The PDK used here is IHP SG13G2 with a modified .lib file: the timing, capacitance and power values were changed, while the .lef, .gds and wire RC files are unchanged. All results below are for the modified .lib, and differ from what the original PDK gives.

==> src/rtl/mc_control_seq.sv <==
// Multicycle control sequencer: steps decoded instructions through IF/ID/EXE/MEM/WB,
// with memory wait states and bus-error timeout, divide stall, exceptions, interrupts and ERET.
module mc_control_seq #(
  parameter int ADDR_HIGH_W  = 22,
  parameter int MEM_WAIT_MAX = 15,
  parameter int DIV_CYCLES   = 32
) (
  input  logic                   clock,
  input  logic                   reset,
  input  logic                   is_jump,
  input  logic                   is_link,
  input  logic                   is_eret,
  input  logic                   is_load,
  input  logic                   is_store,
  input  logic                   is_branch,
  input  logic                   is_div,
  input  logic                   branch_taken,
  input  logic                   ex_reserved,
  input  logic                   ex_syscall,
  input  logic                   ex_break,
  input  logic                   irq,
  input  logic [ADDR_HIGH_W-1:0] addr_high,
  input  logic                   mem_ready,
  output logic [2:0]             Wpc,
  output logic                   Wir,
  output logic                   Waluresult,
  output logic                   mem_req,
  output logic                   io_req,
  output logic                   mem_we,
  output logic                   reg_we,
  output logic                   div_start,
  output logic                   Wepc,
  output logic [4:0]             exc_code,
  output logic [2:0]             state,
  output logic                   busy
);

  localparam int MCW = $clog2(MEM_WAIT_MAX + 1);
  localparam int DCW = $clog2(DIV_CYCLES + 1);
  localparam logic [MCW-1:0] MEM_LAST = MCW'(MEM_WAIT_MAX - 1);
  localparam logic [MCW-1:0] MEM_MAX  = MCW'(MEM_WAIT_MAX);
  localparam logic [DCW-1:0] DIV_LAST = DCW'(DIV_CYCLES - 1);

  localparam logic [2:0] PC_HOLD = 3'b000;
  localparam logic [2:0] PC_INC  = 3'b001;
  localparam logic [2:0] PC_JMP  = 3'b010;
  localparam logic [2:0] PC_BR   = 3'b011;
  localparam logic [2:0] PC_VEC  = 3'b100;
  localparam logic [2:0] PC_EPC  = 3'b101;

  localparam logic [4:0] EXC_IRQ  = 5'd0;
  localparam logic [4:0] EXC_BUS  = 5'd7;
  localparam logic [4:0] EXC_SYS  = 5'd8;
  localparam logic [4:0] EXC_BRK  = 5'd9;
  localparam logic [4:0] EXC_RSVD = 5'd10;

  typedef enum logic [2:0] {
    S_INIT = 3'd0,
    S_IF   = 3'd1,
    S_ID   = 3'd2,
    S_EXE  = 3'd3,
    S_MEM  = 3'd4,
    S_WB   = 3'd5,
    S_DIVW = 3'd6,
    S_EXC  = 3'd7
  } state_e;

  state_e           state_q, state_d;
  logic [MCW-1:0]   mem_cnt_q, mem_cnt_d;
  logic [DCW-1:0]   div_cnt_q, div_cnt_d;
  logic [4:0]       exc_code_q, exc_code_d;

  logic io_space;
  logic mem_timeout;
  logic mem_done;

  assign io_space    = &addr_high;
  assign mem_timeout = (mem_cnt_q == MEM_LAST) && !mem_ready;

  // Handshake: mem_req is held high while in MEM until the cycle mem_ready is
  // sampled high (transfer completes that cycle); on timeout it drops instead.
  always_comb begin
    state_d    = state_q;
    mem_cnt_d  = mem_cnt_q;
    div_cnt_d  = div_cnt_q;
    exc_code_d = exc_code_q;
    Wpc        = PC_HOLD;
    Wir        = 1'b0;
    Waluresult = 1'b0;
    mem_req    = 1'b0;
    io_req     = 1'b0;
    mem_we     = 1'b0;
    reg_we     = 1'b0;
    div_start  = 1'b0;
    Wepc       = 1'b0;
    mem_done   = 1'b0;

    case (state_q)
      S_INIT: state_d = S_IF;

      S_IF: begin
        Wir     = 1'b1;
        Wpc     = PC_INC;
        state_d = S_ID;
      end

      S_ID: begin
        if (ex_reserved || ex_syscall || ex_break) begin
          state_d    = S_EXC;
          exc_code_d = ex_reserved ? EXC_RSVD : (ex_syscall ? EXC_SYS : EXC_BRK);
        end else if (is_eret) begin
          Wpc     = PC_EPC;
          state_d = S_IF;
        end else if (is_jump) begin
          Wpc    = PC_JMP;
          reg_we = is_link;
          if (irq) begin
            state_d    = S_EXC;
            exc_code_d = EXC_IRQ;
          end else begin
            state_d = S_IF;
          end
        end else begin
          state_d = S_EXE;
        end
      end

      S_EXE: begin
        Waluresult = 1'b1;
        if (is_load || is_store) begin
          state_d   = S_MEM;
          mem_cnt_d = '0;
          div_cnt_d = '0;
        end else if (is_branch) begin
          if (branch_taken) Wpc = PC_BR;
          if (irq) begin
            state_d    = S_EXC;
            exc_code_d = EXC_IRQ;
          end else begin
            state_d = S_IF;
          end
        end else if (is_div) begin
          div_start = 1'b1;
          state_d   = S_DIVW;
          mem_cnt_d = '0;
          div_cnt_d = '0;
        end else begin
          state_d = S_WB;
        end
      end

      S_MEM: begin
        if (io_space) begin
          io_req   = 1'b1;
          mem_we   = is_store;
          mem_done = 1'b1;
        end else begin
          mem_req = !mem_timeout;
          mem_we  = is_store && !mem_timeout;
          if (mem_ready) begin
            mem_done = 1'b1;
          end else begin
            if (mem_cnt_q != MEM_MAX) mem_cnt_d = mem_cnt_q + MCW'(1);
            if (mem_timeout) begin
              state_d    = S_EXC;
              exc_code_d = EXC_BUS;
            end
          end
        end
        if (mem_done) begin
          if (is_load) begin
            state_d = S_WB;
          end else if (irq) begin
            state_d    = S_EXC;
            exc_code_d = EXC_IRQ;
          end else begin
            state_d = S_IF;
          end
        end
      end

      S_DIVW: begin
        if (div_cnt_q == DIV_LAST) state_d = S_WB;
        else                       div_cnt_d = div_cnt_q + DCW'(1);
      end

      S_WB: begin
        reg_we = 1'b1;
        if (irq) begin
          state_d    = S_EXC;
          exc_code_d = EXC_IRQ;
        end else begin
          state_d = S_IF;
        end
      end

      S_EXC: begin
        Wepc    = 1'b1;
        Wpc     = PC_VEC;
        state_d = S_IF;
      end

      default: state_d = S_INIT;
    endcase
  end

  always_ff @(posedge clock or posedge reset) begin
    if (reset) begin
      state_q    <= S_INIT;
      mem_cnt_q  <= '0;
      div_cnt_q  <= '0;
      exc_code_q <= '0;
    end else begin
      state_q    <= state_d;
      mem_cnt_q  <= mem_cnt_d;
      div_cnt_q  <= div_cnt_d;
      exc_code_q <= exc_code_d;
    end
  end

  assign exc_code = exc_code_q;
  assign state    = state_q;
  assign busy     = (state_q != S_IF);

endmodule

==> config.mk <==
export PLATFORM = ihp-sg13g2
export DESIGN_NAME = mc_control_seq
export DESIGN_NICKNAME = d
export VERILOG_FILES = /design/src/rtl/mc_control_seq.sv
export SDC_FILE = /design/constraint.sdc
export NUM_CORES = 1
export LEC_CHECK = 0
export ABC_AREA = 1
export BUFFER_PORTS_ARGS = -buffer_cell sg13g2_buf_2
export CELL_PAD_IN_SITES_DETAIL_PLACEMENT = 2
export CELL_PAD_IN_SITES_GLOBAL_PLACEMENT = 2
export CORE_ASPECT_RATIO = 1.2
export CORE_MARGIN = 35
export CORE_UTILIZATION = 29
export CTS_BUF_LIST = sg13g2_buf_4 sg13g2_buf_8 sg13g2_buf_16
export DETAILED_ROUTE_END_ITERATION = 8
export LIB_FILES = /design/modified/sg13g2_stdcell_typ_1p20V_25C.lib
export PLACE_DENSITY = 0.87
export RECOVER_POWER = 100
export SLEW_MARGIN = 5
export SYNTH_ARGS = -nofsm -noshare
export SYNTH_HDL_FRONTEND = slang
export SYNTH_SLANG_ARGS = --single-unit
==> constraint.sdc <==
create_clock -name clock -period 1.8 [get_ports clock]
set_clock_uncertainty 0.15 [all_clocks]
set_input_delay 0.18 -clock clock [delete_from_list [all_inputs] [get_ports clock]]
set_output_delay 0.18 -clock clock [all_outputs]
set_load 0.05 [all_outputs]
==> ihp-sg13g2_excerpts/config.mk <==
# From ihp-sg13g2/config.mk (excerpt)
# A value set with ?= is a default, which the design's own settings replace.
export DONT_USE_CELLS += \
sg13g2_lgcp_1 \
sg13g2_sighold \
sg13g2_slgcp_1 \
sg13g2_dfrbp_2
export CORE_MARGIN ?= 17.5
export PLACE_DENSITY ?= 0.65
export MIN_ROUTING_LAYER    ?= Metal2
export MAX_ROUTING_LAYER    ?= Metal5
==> ihp-sg13g2_excerpts/tech.lef <==
# From ihp-sg13g2/lef/sg13g2_tech.lef (excerpt)
LAYER Metal1
  TYPE ROUTING ;
  DIRECTION HORIZONTAL ;
  PITCH 0.42 ;
  WIDTH 0.16 ;
END Metal1
LAYER Metal2
  TYPE ROUTING ;
  DIRECTION VERTICAL ;
  PITCH 0.48 ;
  WIDTH 0.20 ;
END Metal2
LAYER Metal3
  TYPE ROUTING ;
  DIRECTION HORIZONTAL ;
  PITCH 0.42 ;
  WIDTH 0.20 ;
END Metal3
LAYER Metal4
  TYPE ROUTING ;
  DIRECTION VERTICAL ;
  PITCH 0.48 ;
  WIDTH 0.20 ;
END Metal4
LAYER Metal5
  TYPE ROUTING ;
  DIRECTION HORIZONTAL ;
  PITCH 0.42 ;
  WIDTH 0.20 ;
END Metal5
# From ihp-sg13g2/lef/sg13g2_stdcell.lef (excerpt)
SITE CoreSite
  CLASS CORE ;
  SIZE 0.48 BY 3.78 ;
END CoreSite
==> ihp-sg13g2_excerpts/setRC.tcl <==
# From ihp-sg13g2/setRC.tcl (excerpt)
# kohm/um and pF/um, for estimates until the routed wires are extracted.
set_layer_rc -layer Metal2 -resistance 2.53519E-03 -capacitance 1.69121E-04
set_layer_rc -layer Metal3 -resistance 1.54329E-03 -capacitance 1.82832E-04
set_layer_rc -layer Metal4 -resistance 6.31424E-04 -capacitance 1.66454E-04
set_layer_rc -layer Metal5 -resistance 6.84051E-04 -capacitance 8.57431E-05
set_wire_rc -signal -resistance 2.07259E-03 -capacitance 1.73072E-04
set_wire_rc -clock -resistance 2.48603E-03 -capacitance 1.44812E-04
==> ihp-sg13g2_excerpts/modified/cells.lib <==
/* modified .lib: these are not the original PDK's values */
/* An excerpt, not the whole library; the values are the modified ones that the flow read. It holds,
   for a selection of cell families, the type with the most total area after synthesis of run 1.
   Some cells of the worst setup path after synthesis of run 1 are included. Some of that path's
   arcs have their delay table, with only the index points near the path's slews and loads. The
   other tables are samples, cut to their first index points. Other cells, attributes and tables are
   omitted. */
/* /design/modified/sg13g2_stdcell_typ_1p20V_25C.lib (modified) */
library (sg13g2_stdcell_typ_1p20V_25C) {
  delay_model : table_lookup;
  capacitive_load_unit (1,pf);
  leakage_power_unit : "1pW";
  time_unit : "1ns";
  voltage_unit : "1V";
  nom_voltage : 1.2;
  power_lut_template (POWER_7x7ds1) {
    variable_1 : input_transition_time;
    variable_2 : total_output_net_capacitance;
  }
  lu_table_template (TIMING_DELAY_7x7ds1) {
    variable_1 : input_net_transition;
    variable_2 : total_output_net_capacitance;
  }
  power_lut_template (passive_POWER_7x1ds1) {
    variable_1 : input_transition_time;
  }
  cell (sg13g2_a21oi_1) {
    area : 9.072;
    cell_leakage_power : 61.8176;
    pin (Y) {
      direction : "output";
      function : "!((A1*A2)+B1)";
      timing () {
        related_pin : "A1";
        timing_sense : negative_unate;
        timing_type : combinational;
        cell_rise (TIMING_DELAY_7x7ds1) {
          index_1 ("0.0186, 0.0966");
          index_2 ("0.001, 0.0234");
          values ( \
            "0.0534776, 0.203721", \
            "0.0828185, 0.240725" \
          );
        }
      }
    }
    pin (A1) {
      direction : "input";
      capacitance : 0.00201933;
    }
    pin (A2) {
      direction : "input";
      capacitance : 0.00204316;
    }
    pin (B1) {
      direction : "input";
      capacitance : 0.00192845;
    }
  }
  cell (sg13g2_and3_1) {
    area : 12.7008;
    cell_leakage_power : 98.2635;
    pin (X) {
      direction : "output";
      function : "(A*B*C)";
      timing () {
        related_pin : "A";
        timing_sense : positive_unate;
        timing_type : combinational;
        cell_rise (TIMING_DELAY_7x7ds1) {
          index_1 ("0.0186, 0.0966");
          index_2 ("0.001, 0.0234, 0.039");
          values ( \
            "0.115073, 0.21185, 0.268123", \
            "0.155776, 0.253207, 0.309848" \
          );
        }
      }
    }
    pin (A) {
      direction : "input";
      capacitance : 0.00197786;
    }
    pin (B) {
      direction : "input";
      capacitance : 0.00196124;
    }
    pin (C) {
      direction : "input";
      capacitance : 0.00196753;
    }
  }
  cell (sg13g2_buf_1) {
    area : 7.2576;
    cell_leakage_power : 57.3648;
    pin (X) {
      direction : "output";
      function : "A";
      timing () {
        related_pin : "A";
        timing_sense : positive_unate;
        timing_type : combinational;
        cell_rise (TIMING_DELAY_7x7ds1) {
          index_1 ("0.0186, 0.0966");
          index_2 ("0.001, 0.0234, 0.039");
          values ( \
            "0.0849885, 0.197189, 0.271704", \
            "0.141886, 0.25518, 0.329816" \
          );
        }
      }
    }
    pin (A) {
      direction : "input";
      capacitance : 0.00169754;
    }
  }
  cell (sg13g2_dfrbpq_1) {
    area : 48.9888;
    cell_leakage_power : 357.361;
    pin (Q) {
      direction : "output";
      function : "IQ";
      timing () {
        related_pin : "CLK";
        timing_sense : non_unate;
        timing_type : rising_edge;
        cell_rise (TIMING_DELAY_7x7ds1) {
          index_1 ("0.0186, 0.0966");
          index_2 ("0.0648, 0.108, 0.18");
          values ( \
            "0.441132, 0.597732, 0.858654", \
            "0.490786, 0.64749, 0.908578" \
          );
        }
      }
    }
    pin (CLK) {
      direction : "input";
      capacitance : 0.00193878;
      internal_power () {
        rise_power (passive_POWER_7x1ds1) {
          index_1 ("0.0186, 0.0966");
          values ( \
            "0.0118201, 0.0114067" \
          );
        }
      }
    }
    pin (D) {
      direction : "input";
      capacitance : 0.000993734;
    }
    pin (RESET_B) {
      direction : "input";
      capacitance : 0.00356066;
    }
    ff (IQ,IQN) {
      clear : "RESET_B'";
      clocked_on : "CLK";
      next_state : "D";
    }
  }
  cell (sg13g2_inv_1) {
    area : 5.4432;
    cell_leakage_power : 42.8422;
    pin (Y) {
      direction : "output";
      function : "!(A)";
      timing () {
        related_pin : "A";
        timing_sense : negative_unate;
        timing_type : combinational;
        cell_rise (TIMING_DELAY_7x7ds1) {
          index_1 ("0.174, 0.3294, 0.6408");
          index_2 ("0.039, 0.0648, 0.108");
          values ( \
            "0.270383, 0.36602, 0.519494", \
            "0.35381, 0.465025, 0.628836", \
            "0.478808, 0.624196, 0.821914" \
          );
        }
      }
      internal_power () {
        related_pin : "A";
        rise_power (POWER_7x7ds1) {
          index_1 ("0.0186, 0.0966");
          index_2 ("0.001, 0.0234");
          values ( \
            "0.00151837, 0.00195253", \
            "0.00151792, 0.00171085" \
          );
        }
      }
    }
    pin (A) {
      direction : "input";
      capacitance : 0.00275275;
    }
  }
  cell (sg13g2_nand2_1) {
    area : 7.2576;
    cell_leakage_power : 75.5584;
    pin (Y) {
      direction : "output";
      function : "!(A*B)";
      timing () {
        related_pin : "A";
        timing_sense : negative_unate;
        timing_type : combinational;
        cell_fall (TIMING_DELAY_7x7ds1) {
          index_1 ("0.0966, 0.174, 0.3294");
          index_2 ("0.039, 0.0648, 0.108");
          values ( \
            "0.317644, 0.463106, 0.706458", \
            "0.372862, 0.520824, 0.764258", \
            "0.466567, 0.628578, 0.878475" \
          );
        }
      }
      internal_power () {
        related_pin : "B";
        rise_power (POWER_7x7ds1) {
          index_1 ("0.0186, 0.0966, 0.174");
          index_2 ("0.001, 0.0234, 0.039");
          values ( \
            "0.00161125, 0.00173311, 0.00171273", \
            "0.00148524, 0.00162067, 0.00162496", \
            "0.00158133, 0.00156973, 0.00160038" \
          );
        }
      }
    }
    pin (A) {
      direction : "input";
      capacitance : 0.0026262;
    }
    pin (B) {
      direction : "input";
      capacitance : 0.00271009;
    }
  }
  cell (sg13g2_nor2_1) {
    area : 7.2576;
    cell_leakage_power : 44.7787;
    pin (Y) {
      direction : "output";
      function : "!(A+B)";
      timing () {
        related_pin : "A";
        timing_sense : negative_unate;
        timing_type : combinational;
        cell_fall (TIMING_DELAY_7x7ds1) {
          index_1 ("0.3294, 0.6408, 1.263");
          index_2 ("0.001, 0.0234");
          values ( \
            "0.141306, 0.345641", \
            "0.185699, 0.47365", \
            "0.24226, 0.652279" \
          );
        }
      }
      timing () {
        related_pin : "B";
        timing_sense : negative_unate;
        timing_type : combinational;
        cell_rise (TIMING_DELAY_7x7ds1) {
          index_1 ("0.0186, 0.0966");
          index_2 ("0.001, 0.0234, 0.039");
          values ( \
            "0.0577732, 0.273651, 0.420503", \
            "0.0950588, 0.331196, 0.478211" \
          );
        }
        cell_fall (TIMING_DELAY_7x7ds1) {
          index_1 ("0.0186, 0.0966, 0.174");
          index_2 ("0.001, 0.0234");
          values ( \
            "0.0357601, 0.120197", \
            "0.0704103, 0.195243", \
            "0.0889061, 0.251276" \
          );
        }
      }
    }
    pin (A) {
      direction : "input";
      capacitance : 0.00252376;
    }
    pin (B) {
      direction : "input";
      capacitance : 0.00242282;
    }
  }
  cell (sg13g2_o21ai_1) {
    area : 9.072;
    cell_leakage_power : 111.443;
    pin (Y) {
      direction : "output";
      function : "!((A1+A2)*B1)";
      timing () {
        related_pin : "A1";
        timing_sense : negative_unate;
        timing_type : combinational;
        cell_rise (TIMING_DELAY_7x7ds1) {
          index_1 ("0.0186, 0.0966, 0.174");
          index_2 ("0.001, 0.0234");
          values ( \
            "0.0895676, 0.29966", \
            "0.127767, 0.343083", \
            "0.152605, 0.380245" \
          );
        }
      }
    }
    pin (A1) {
      direction : "input";
      capacitance : 0.00310183;
    }
    pin (A2) {
      direction : "input";
      capacitance : 0.00307335;
    }
    pin (B1) {
      direction : "input";
      capacitance : 0.00295286;
    }
  }
}
# results with the modified .lib
; After elaboration in Yosys (flattened, before gate mapping)
; Cells that the tools add are included.
[totals]
regBits = 18
latch_bits = 0
mem_bits_rw = 0
romBits = 0
in_bits = 37
out_inout_bits = 20
word_cells = 116
mem_count = 0
[classes]
add_sub_neg = 2
n_mul = 0
div = 0
order_cmp = 0
n_eq_ne = 25
n_shift = 0
mux = 68
bitwise_logic = 0
n_reduce_logical = 17
[ops]
columns = operator, count
row1 = $mux W5, 12
row2 = $mux W3, 14
row3 = $mux W4, 6
row4 = $mux W6, 4
row5 = $reduce_and A22 Y1, 1
row6 = $ne A3 B3 Y1 const B, 7
row7 = $pmux W3 S7, 1
row8 = $mux W1, 20
row9 = $pmux W5 S4, 1
row10 = $ne A2 B2 Y1 const B, 7
row11 = $eq A3 B3 Y1 const B, 4
row12 = $mux W2, 6
row13 = $pmux W3 S4, 1
row14 = $pmux W6 S2, 1
row15 = $pmux W4 S2, 1
row16 = $reduce_and A4 Y1, 2
row17 = $add A6 B1 Y6 const B, 1
row18 = $eq A3 B2 Y1 const B, 2
row19 = $eq A6 B5 Y1 const B, 1
row20 = $reduce_and A6 Y1, 1
row21 = $reduce_and A5 Y1, 1
row22 = $add A4 B1 Y4 const B, 1
row23 = $eq A4 B4 Y1 const B, 1
row24 = $ne A4 B4 Y1 const B, 1
row25 = other kinds (10), 15

; Depth between registers and ports, before layout
; Gate-level depths: netlist of run 1.
[depth]
word_depth = 9
depth_mapped = 11
ltp_nobuf = 11

; Worst setup path before layout of run 1
; No wires, ideal clock.
[synth_timing]
path_kind = flip-flop to flip-flop
start = reg state_q[0] (netlist: state[0])
end = reg state_q[1] (netlist: state[1])
setup_ps = 162
arrival_ps = 1999
required_time_ps = 1488
slack_ps = -512
stages_incl_launch_ff = 9
n_path_buf = 0
period_less_slack_ps = 2312
cell_sequence = dfrbpq_1 -> inv_2 -> nor2_1 -> nand2_1 -> inv_1 -> nor2_1 -> nand4_1 -> nor2_1 -> a21oi_1
[synth_via]
elab_chain_cells = 3
word_cells_on_any_way = 15
cone_classes = 11 x eq/ne / 1 x mux / 3 x reduce/logical
[synth_lines]
columns = element, line_no
row1 = start: declaration, 68  ; state_e state_q, state_d;
row2 = start signal: assignment, 214  ; state_q <= state_d;
row3 = $eq A3 B3 Y1 or $logic_not A3 Y1 (tied branches), 98  ; case (state_q)
row4 = "$reduce_or A2 Y1 (no source line), or another cell as far along", --
row5 = $pmux W3 S7 or $reduce_and A4 Y1 (tied branches), --
; Parallel ways exist; a longest one is shown, timed or not.
; A chain may end at the register's enable or synchronous reset.

; Final worst setup path of run 1
[layout_timing]
start = reg state_q[1] (netlist: state[1])
end = out Wpc[0]
[layout_via]
elab_chain_cells = 2
word_cells_on_any_way = 5
cone_classes = 4 x eq/ne / 1 x mux
[layout_lines]
columns = element, line_no
row1 = "$eq A3 B3 Y1, or another cell as far along", 98
row2 = $pmux W3 S4 (*), 98
row3 = end: declaration, 24  ; output logic [2:0] Wpc,
; Mark *: on every way between the ends. The rest lies on a longest branch, timed or not.

; The excerpt's cells in the synthesized netlist of run 1
[synth_cell_usage]
columns = cell, count, area_um2
row1 = dfrbpq_1, 18, 881.8
row2 = nand2_1, 35, 254.0
row3 = inv_1, 44, 239.5
row4 = nor2_1, 29, 210.5
row5 = a21oi_1, 22, 199.6
row6 = o21ai_1, 12, 108.9
row7 = and3_1, 1, 12.7
row8 = buf_1, 1, 7.3
row9 = other types (14), 61, 660.3
row10 = all cells, 223, 2574.4

; Worst setup path after synthesis of run 1, arc by arc
; No wires, ideal clock.
[synth_path_start]
path_kind = flip-flop to flip-flop
launch_clk_at_ns = 0.0000
[synth_arcs]
columns = cell, arc, edges, in_slew_ns, fanout, load_cap_pF, cell_delay_ns, out_arrival_ns
row1 = dfrbpq_1, CLK to Q, rise to rise, 0.0000, 5, 0.0702, 0.4488, 0.4488
row2 = inv_2, A to Y, rise to fall, 0.3806, 3, 0.0075, 0.1007, 0.5494
row3 = nor2_1, B to Y, fall to rise, 0.0832, 2, 0.0057, 0.1375, 0.6869
row4 = nand2_1, A to Y, rise to fall, 0.1623, 3, 0.0553, 0.4578, 1.1447
row5 = inv_1, A to Y, fall to rise, 0.4441, 2, 0.0525, 0.4646, 1.6093
row6 = nor2_1, A to Y, rise to fall, 0.3797, 1, 0.0026, 0.1639, 1.7732
row7 = nand4_1, A to Y, fall to rise, 0.1210, 1, 0.0025, 0.0860, 1.8592
row8 = nor2_1, B to Y, rise to fall, 0.0939, 1, 0.0020, 0.0750, 1.9342
row9 = a21oi_1, A1 to Y, fall to rise, 0.0502, 1, 0.0010, 0.0653, 1.9994
[synth_path_end]
arrival_ns = 1.9994
required_time_ns = 1.4879
slack_ns = -0.5116

# results with the modified .lib
==> results of run 1 <==
[critical path: cells and delay by family, from the launching register on]
family,cells,cell delay [ps]
buf+inv,3,550
flops,1,300
simple gates,4,530
[power breakdown]
group	switching [mW]	total (mW)	internal, mW
registers	0.0911	0.885	0.794
clock network	0.0863	0.184	0.0975
logic	0.796	1.28	0.480
total	0.974	2.35	1.37
[layer usage]
metal   global-route usage  wire, um  share of wire
Metal5                   0         0              0
Metal4                   0       319          0.032
Metal3             0.06811      4093           0.41
Metal2              0.1116      5571           0.56
[repair_timing]
item / in CTS / in global routing
pin swaps: 13 / 11
setup buffers: 17 / 9
resized for setup: 33 / 26
hold buffers: 0 / 0
setup endpoints to repair: 12 / 30
[cells in the final DEF, fill, tap and decap left out]
| cell | count |
|---|---|
| a21o_1 | 2 |
| a21oi_1 | 18 |
| a21oi_2 | 9 |
| a22oi_1 | 5 |
| and3_1 | 1 |
| buf_1 | 30 |
| buf_16 | 1 |
| buf_2 | 45 |
| buf_4 | 6 |
| buf_8 | 14 |
| dfrbpq_1 | 13 |
| dfrbpq_2 | 5 |
| inv_1 | 40 |
| inv_2 | 12 |
| inv_4 | 2 |
| nand2_1 | 28 |
| nand2_2 | 13 |
| nand2b_1 | 4 |
| nand3_1 | 5 |
| nand3b_1 | 1 |
| nand4_1 | 7 |
| nor2_1 | 26 |
| nor2_2 | 13 |
| nor2b_2 | 1 |
| nor3_1 | 1 |
| nor3_2 | 6 |
| o21ai_1 | 12 |
[how the worst min path moves through the flow]
stage / startpoint / endpoint / slack, ps / depth (start not counted)
global placement: exc_code[4]$_DFFE_PP0P_ / exc_code[4]$_DFFE_PP0P_ / 180 / 2
global route: is_load / state[2]$_DFFE_PP0P_ / 80 / 3
finish: is_load / state[2]$_DFFE_PP0P_ / 90 / 3
floorplan: mem_cnt_q[3]$_DFFE_PP0P_ / mem_cnt_q[3]$_DFFE_PP0P_ / 190 / 2
CTS: is_load / state[2]$_DFFE_PP0P_ / 40 / 3
detailed placement: exc_code[4]$_DFFE_PP0P_ / exc_code[4]$_DFFE_PP0P_ / 190 / 2
[layout make-up]
class | count | share of cell area
clock inverter | 2 | 0.002890
sequential | 18 | 0.2365
clock buffer | 5 | 0.01927
inverter | 52 | 0.08382
multi-input combinational | 152 | 0.3878
timing repair buffer | 91 | 0.2697
[logic make-up (layout without fill, tap and decap cells)]
kind of cell           count (synthesis)  after routing  synth area share
flip-flops                            18             18            0.3425
AND/OR/NAND/NOR                      106            106            0.3573
AO/OA/AOI/OAI                         46             46            0.1789
buffers and inverters                 53            150            0.1212
[synthesized netlist by cell type (all sizes together)]
| cell type | count |
|---|---|
| a21oi | 27 |
| nand2b | 4 |
| nor2 | 39 |
| nor2b | 1 |
| inv | 52 |
| and3 | 1 |
| nand2 | 41 |
| buf | 1 |
| a22oi | 5 |
| dfrbpq | 18 |
| o21ai | 12 |
| a21o | 2 |
| nand3b | 1 |
| nor3 | 7 |
| nand4 | 7 |
| nand3 | 5 |
[sequential cells by signal (all words and copies together) (netlist names)]
signal,cells
div_cnt_q,6
exc_code,5
mem_cnt_q,4
state,3
[through the flow]
stage,total power [mW],utilization
floorplan,1.489,-
global placement,1.791,0.3782
detailed placement,1.825,0.3782
CTS,2.133,0.4239
global route,2.478,0.4461
finish,2.345,0.4461
==> impl_metrics.csv, run 1 <==
group,metric,value,unit
pwr,p_leak,158.9,nW
global_routing,grt_max_degree,9,
finish,area_growth,46.30,%
setup_path,critPathKind,"flop to output port",
finish,multi_input_area,0.001461,mm^2
drt,wl_per_cell,31.20,um
yosys,synth_top_area_share,0.3425,
timing,drv_fanout,0,
finish,n_antenna_cell,0,
drt,drc,0,
setup_path,r2r-start,"state[1]$_DFFE_PP0P_",
timing,fin_crit_sh,1.137,
clock_tree,clk_latency,330,ps
setup_path,rr_endpoint,"exc_code[2]$_DFFE_PP0P_",
setup_path,r2r_setup_slack,-220,ps
pwr,p_per_area,622.6,mW/mm^2
placed_design,port_buffers,56,
timing,slew_headroom,0.8436,
timing,layout_min_cycle_time,2047,ps
finish,instances_no_fill,320,
worst_hold_path,hold_class,"primary input to flop",
setup_path,critPathSlowestCell,"dfrbpq_2",
clock_tree,clk_path_buf_depth,2,
global_routing,grt_pass1_wl,13380,um
placed_design,placed_area,0.003193,mm^2
yosys,seq_area_frac_synth,0.3425,
yosys,yosys_warnings,1,
timing,finalMaxSlewViolations,0,
setup_path,endpoint,"Wpc[0]",
setup_path,cp-start-kind,"flop",
drt,first_iter_violations,67,
yosys,postSynthCellCount,223,
yosys,synth.avg_cell_area,11.55,um^2
placed_design,hpwl,7096,um
finish,regArea,890.9,um^2
global_routing,grt_antenna_before_repair,0,
timing,fin_tns_setup,-3776,ps
setup_path,worstPathMaxFanout,4,
die,dieArea,0.02702,mm^2
setup_path,cp.required,1470,ps
drt,routed_via_density,5.616,
clock_tree,cts_sinks,18,
timing,worstMarginPinSlew,392.3,ps
status,status,"finished with violations",
job,maxCapViolations,0,
clock_tree,htree_levels,2,
timing,final.setup.worst_slack,-246.8,ps
setup_path,worst-r2r-cell-count,12,
die,io_pins,57,
yosys,synth_cell_types,22,
setup_path,cp_cell_sequence,"buf_8 > nand2_2 > nor2_2 > nand4_1 > buf_1 > nand3_1 > buf_8",
placed_design,post-place-ws,1.032,ps
yosys,syn_nets,260,
finish,postLayoutCellArea,0.003767,mm^2
finish,fillCellCount,627,
clock_tree,cts_tree,"built",
die,core_region_area,0.008444,mm^2
clock_tree,clk_pin_slew,70,ps
clock_tree,clock-root-buffer,"buf_4",
drt,drtPass1Iterations,4,
global_routing,track_usage,0.04394,
timing,setup_violations,26,
finish,final_nets,357,
clock_tree,numCtsBuffers,5,
die,die-width,156.0,um
global_routing,overflow,0,
drt,routed-via-count,1797,
setup_path,endpoint_kind,"output port",
yosys,synth-seq-cells,18,
status,violations,"setup timing",
finish,drive_above_1_share,0.3969,
timing,hold_viol,0,
global_routing,grt_pass1_vias,1871,
yosys,synth_area_leaders,"dfrbpq_1 (34%), nand2_1 (9.9%), inv_1 (9.3%), nor2_1 (8.2%), a21oi_1 (7.8%)",
setup_path,critPathLaunch,"state[1]$_DFFE_PP0P_",
die,row_count,26,
drt,postRouteWirelength,9984,um
yosys,synth.largest_area_cell,"dfrbpq_1",
timing,finalHoldWorstSlack,86.77,ps
die,taps,0,
drt,ant_nets,0,
pwr,ir_worst_vdd,4.942,mV
die,die_y,173.2,um
setup_path,crit_path_max_incr_delay,300,ps
setup_path,crit_arrival,1720,ps
placed_design,dpl.cell_count,291,
timing,rsz0062_at_grt,"yes",
setup_path,crit_top_cell,"buf_8",
yosys,netlist_area,0.002575,mm^2
placed_design,place_congestion,0.5446,
die,initial_core_util,0.3049,
timing,fmaxAchievable,488.6,MHz
No activity file was read; power rests on OpenSTA's default activity.
==> run 2: changes to the inputs <==
--- a/config.mk
+++ b/config.mk
@@ -5,13 +5,13 @@
 export SDC_FILE = /design/constraint.sdc
 export NUM_CORES = 1
 export LEC_CHECK = 0
-export ABC_AREA = 1
 export BUFFER_PORTS_ARGS = -buffer_cell sg13g2_buf_2
+export CAP_MARGIN = 20
 export CELL_PAD_IN_SITES_DETAIL_PLACEMENT = 2
 export CELL_PAD_IN_SITES_GLOBAL_PLACEMENT = 2
 export CORE_ASPECT_RATIO = 1.2
 export CORE_MARGIN = 35
-export CORE_UTILIZATION = 29
+export CORE_UTILIZATION = 30
 export CTS_BUF_LIST = sg13g2_buf_4 sg13g2_buf_8 sg13g2_buf_16
 export DETAILED_ROUTE_END_ITERATION = 8
 export LIB_FILES = /design/modified/sg13g2_stdcell_typ_1p20V_25C.lib
# results with the modified .lib
==> impl_metrics.csv, run 2 <==
group,metric,value,unit
finish,n_antenna_cell,0,
clock_tree,clk_path_buf_depth,2,
yosys,synth.avg_cell_area,13.23,um^2
global_routing,track_usage,0.05250,
yosys,netlist_area,0.002460,mm^2
setup_path,critPathKind,"flop to output port",
worst_hold_path,hold_class,"primary input to asynchronous set/reset pin",
die,io_pins,57,
yosys,synth_cell_types,29,
drt,top_layer,"Metal4",
timing,final.setup.worst_slack,-432.7,ps
setup_path,cp_cell_sequence,"buf_1 > buf_8 > nor2b_2 > nand4_1 > o21ai_1 > buf_8",
clock_tree,clock-root-buffer,"buf_4",
finish,drive_above_1_share,0.3469,
placed_design,hpwl,7316,um
die,die_y,169.2,um
setup_path,critPathSlowestCell,"nand4_1",
yosys,synthMostInstantiatedCell,"o21ai_1",
yosys,seq_area_frac_synth,0.3584,
placed_design,place_congestion,0.5711,
pwr,p_per_area,598.8,mW/mm^2
timing,hold_viol,0,
drt,wl_per_cell,39.33,um
yosys,synth.largest_area_cell,"dfrbpq_1",
timing,fmaxAchievable,447.9,MHz
clock_tree,numCtsBuffers,5,
drt,routed_via_density,6.522,
setup_path,crit_arrival,1900,ps
drt,drc,0,
clock_tree,clk_latency,340,ps
pwr,ir_worst_vdd,4.247,mV
drt,wl_metal4,856,um
finish,instances_no_fill,320,
die,initial_core_util,0.3153,
timing,finalHoldWorstSlack,71.43,ps
yosys,synth-seq-cells,18,
status,status,"finished with violations",
status,violations,"setup timing",
timing,drv_fanout,0,
placed_design,port_buffers,56,
timing,layout_min_cycle_time,2233,ps
finish,largest_reg_flops,6,
die,die-width,152.7,um
setup_path,cp-start-kind,"flop",
timing,fin_crit_sh,1.240,
yosys,syn_nets,223,
pwr,power,2.492,mW
global_routing,grt_pass1_wl,15280,um
global_routing,grt_max_degree,9,
clock_tree,clk_pin_slew,70,ps
yosys,postSynthCellCount,186,
job,maxCapViolations,0,
setup_path,worst-r2r-cell-count,10,
yosys,synth_common_cells,"o21ai_1 (23), nor2_1 (21), dfrbpq_1 (18)",
clock_tree,cts_tree,"built",
drt,postRouteWirelength,12590,um
pwr,p_leak,133.1,nW
timing,setup_violations,29,
timing,fin_tns_setup,-6206,ps
setup_path,critPathLaunch,"state[2]$_DFFE_PP0P_",
timing,finalMaxSlewViolations,0,
setup_path,crit_top_cell,"buf_8",
yosys,synth_area_leaders,"dfrbpq_1 (36%), o21ai_1 (8.5%), nor2_1 (6.2%), a21oi_1 (5.5%), nor2b_1 (5.5%)",
timing,rsz0062_at_grt,"yes",
finish,regMostFlops,"div_cnt_q",
clock_tree,cts_sinks,18,
die,taps,0,
die,row_count,25,
drt,ant_nets,0,
drt,routed-via-count,2087,
yosys,yosys_warnings,1,
global_routing,grt_antenna_before_repair,0,
drt,wl_metal3,4795,um
yosys,synth_top_area_share,0.3584,
timing,worstMarginPinSlew,411.6,ps
finish,final_common_cell,"buf_1",
setup_path,endpoint,"reg_we",
setup_path,rr_endpoint,"state[2]$_DFFE_PP0P_",
drt,drtPass1Iterations,4,
finish,final_nets,357,
die,core_region_area,0.007802,mm^2
drt,first_iter_violations,181,
finish,area_growth,69.17,%
finish,layout_common_cells,"buf_1 (66), buf_2 (43), o21ai_1 (23)",
setup_path,endpoint_kind,"output port",
clock_tree,htree_levels,2,
global_routing,grt_pass1_vias,2033,
setup_path,worstPathMaxFanout,5,
setup_path,cp.required,1470,ps
die,dieArea,0.02583,mm^2
setup_path,r2r_setup_slack,-370,ps
setup_path,crit_path_max_incr_delay,310,ps
drt,wl_metal2,6934,um
yosys,synth_top_flop_cell,"dfrbpq_1",
timing,slew_headroom,0.8359,
setup_path,r2r-start,"state[2]$_DFFE_PP0P_",
global_routing,overflow,0,
placed_design,dpl.cell_count,279,
run 2: cell count changes in the layout (fill, tap and decap cells not counted), moves of 9 or more:
cell,previous run,this run
buf_1,30,66
inv_1,40,10
nand2_1,28,10
nor2_1,26,13
inv_2,12,0
o21ai_1,12,23
nand2_2,13,3
nor2b_1,0,10
a21oi_1,18,9
run 2: power by group:
part	switching, mW	internal [mW]	total [mW]
registers	0.0617	0.750	0.812
logic	0.847	0.642	1.49
clock network	0.0930	0.0977	0.191
total	1.00	1.49	2.49
run 2: cell type report:
class	instances	area, um^2
timing repair buffer	135	1569
clock buffer	5	72.58
sequential	18	887.2
fill	529	3640
multi-input combinational	150	1550
clock inverter	2	10.89
inverter	10	72.58
run 2: through the flow:
step                instance area (um^2)  worst slack (ps)    util
finish                              4162            -432.7  0.5335
global route                        4162            -569.7  0.5335
CTS                                 3692            -164.0  0.4733
detailed placement                  3221            -364.3  0.4128
global placement                    3221            -287.4  0.4128
floorplan                           2506            -183.2       -
run 2: how the worst min path moves through the flow:
stage | startpoint | to | slack (ps) | depth (start not counted)
after global routing | reset | mem_cnt_q[3]$_DFFE_PP0P_ | 70 | 2
after floorplan | div_cnt_q[5]$_DFFE_PP0P_ | div_cnt_q[5]$_DFFE_PP0P_ | 190 | 1
after global placement | exc_code[4]$_DFFE_PP0P_ | exc_code[4]$_DFFE_PP0P_ | 180 | 2
after CTS | reset | mem_cnt_q[3]$_DFFE_PP0P_ | 60 | 2
after detailed placement | exc_code[4]$_DFFE_PP0P_ | exc_code[4]$_DFFE_PP0P_ | 180 | 2
final | reset | mem_cnt_q[2]$_DFFE_PP0P_ | 70 | 2
run 2: layer usage:
layer	vias up	track usage
Metal1	945	-
Metal2	1051	0.1393
Metal4	0	0
Metal5	-	0
Metal3	91	0.07739
run 2: cells by family (layout without fill, tap and decap cells):
| group | Yosys count | count (layout) | share of synthesized area |
|---|---|---|---|
| flops | 18 | 18 | 0.3584 |
| buf+inv | 18 | 152 | 0.06490 |
| xor+xnor | 2 | 2 | 0.01180 |
| simple gates | 98 | 98 | 0.3628 |
| compound gates | 50 | 50 | 0.2020 |
run 2: critical path: cells and delay by family (launching register included):
family | cells | cell delay (ps)
buf+inv | 3 | 580
compound gates | 1 | 270
simple gates | 2 | 440
flops | 1 | 290
run 2: what timing repair did:
action,CTS,global route
resized for setup,37,52
cloned,0,0
hold endpoints to repair,0,0
hold buffers,0,0
endpoints found under the setup margin,22,32
setup buffers,21,18
pin swaps,13,15
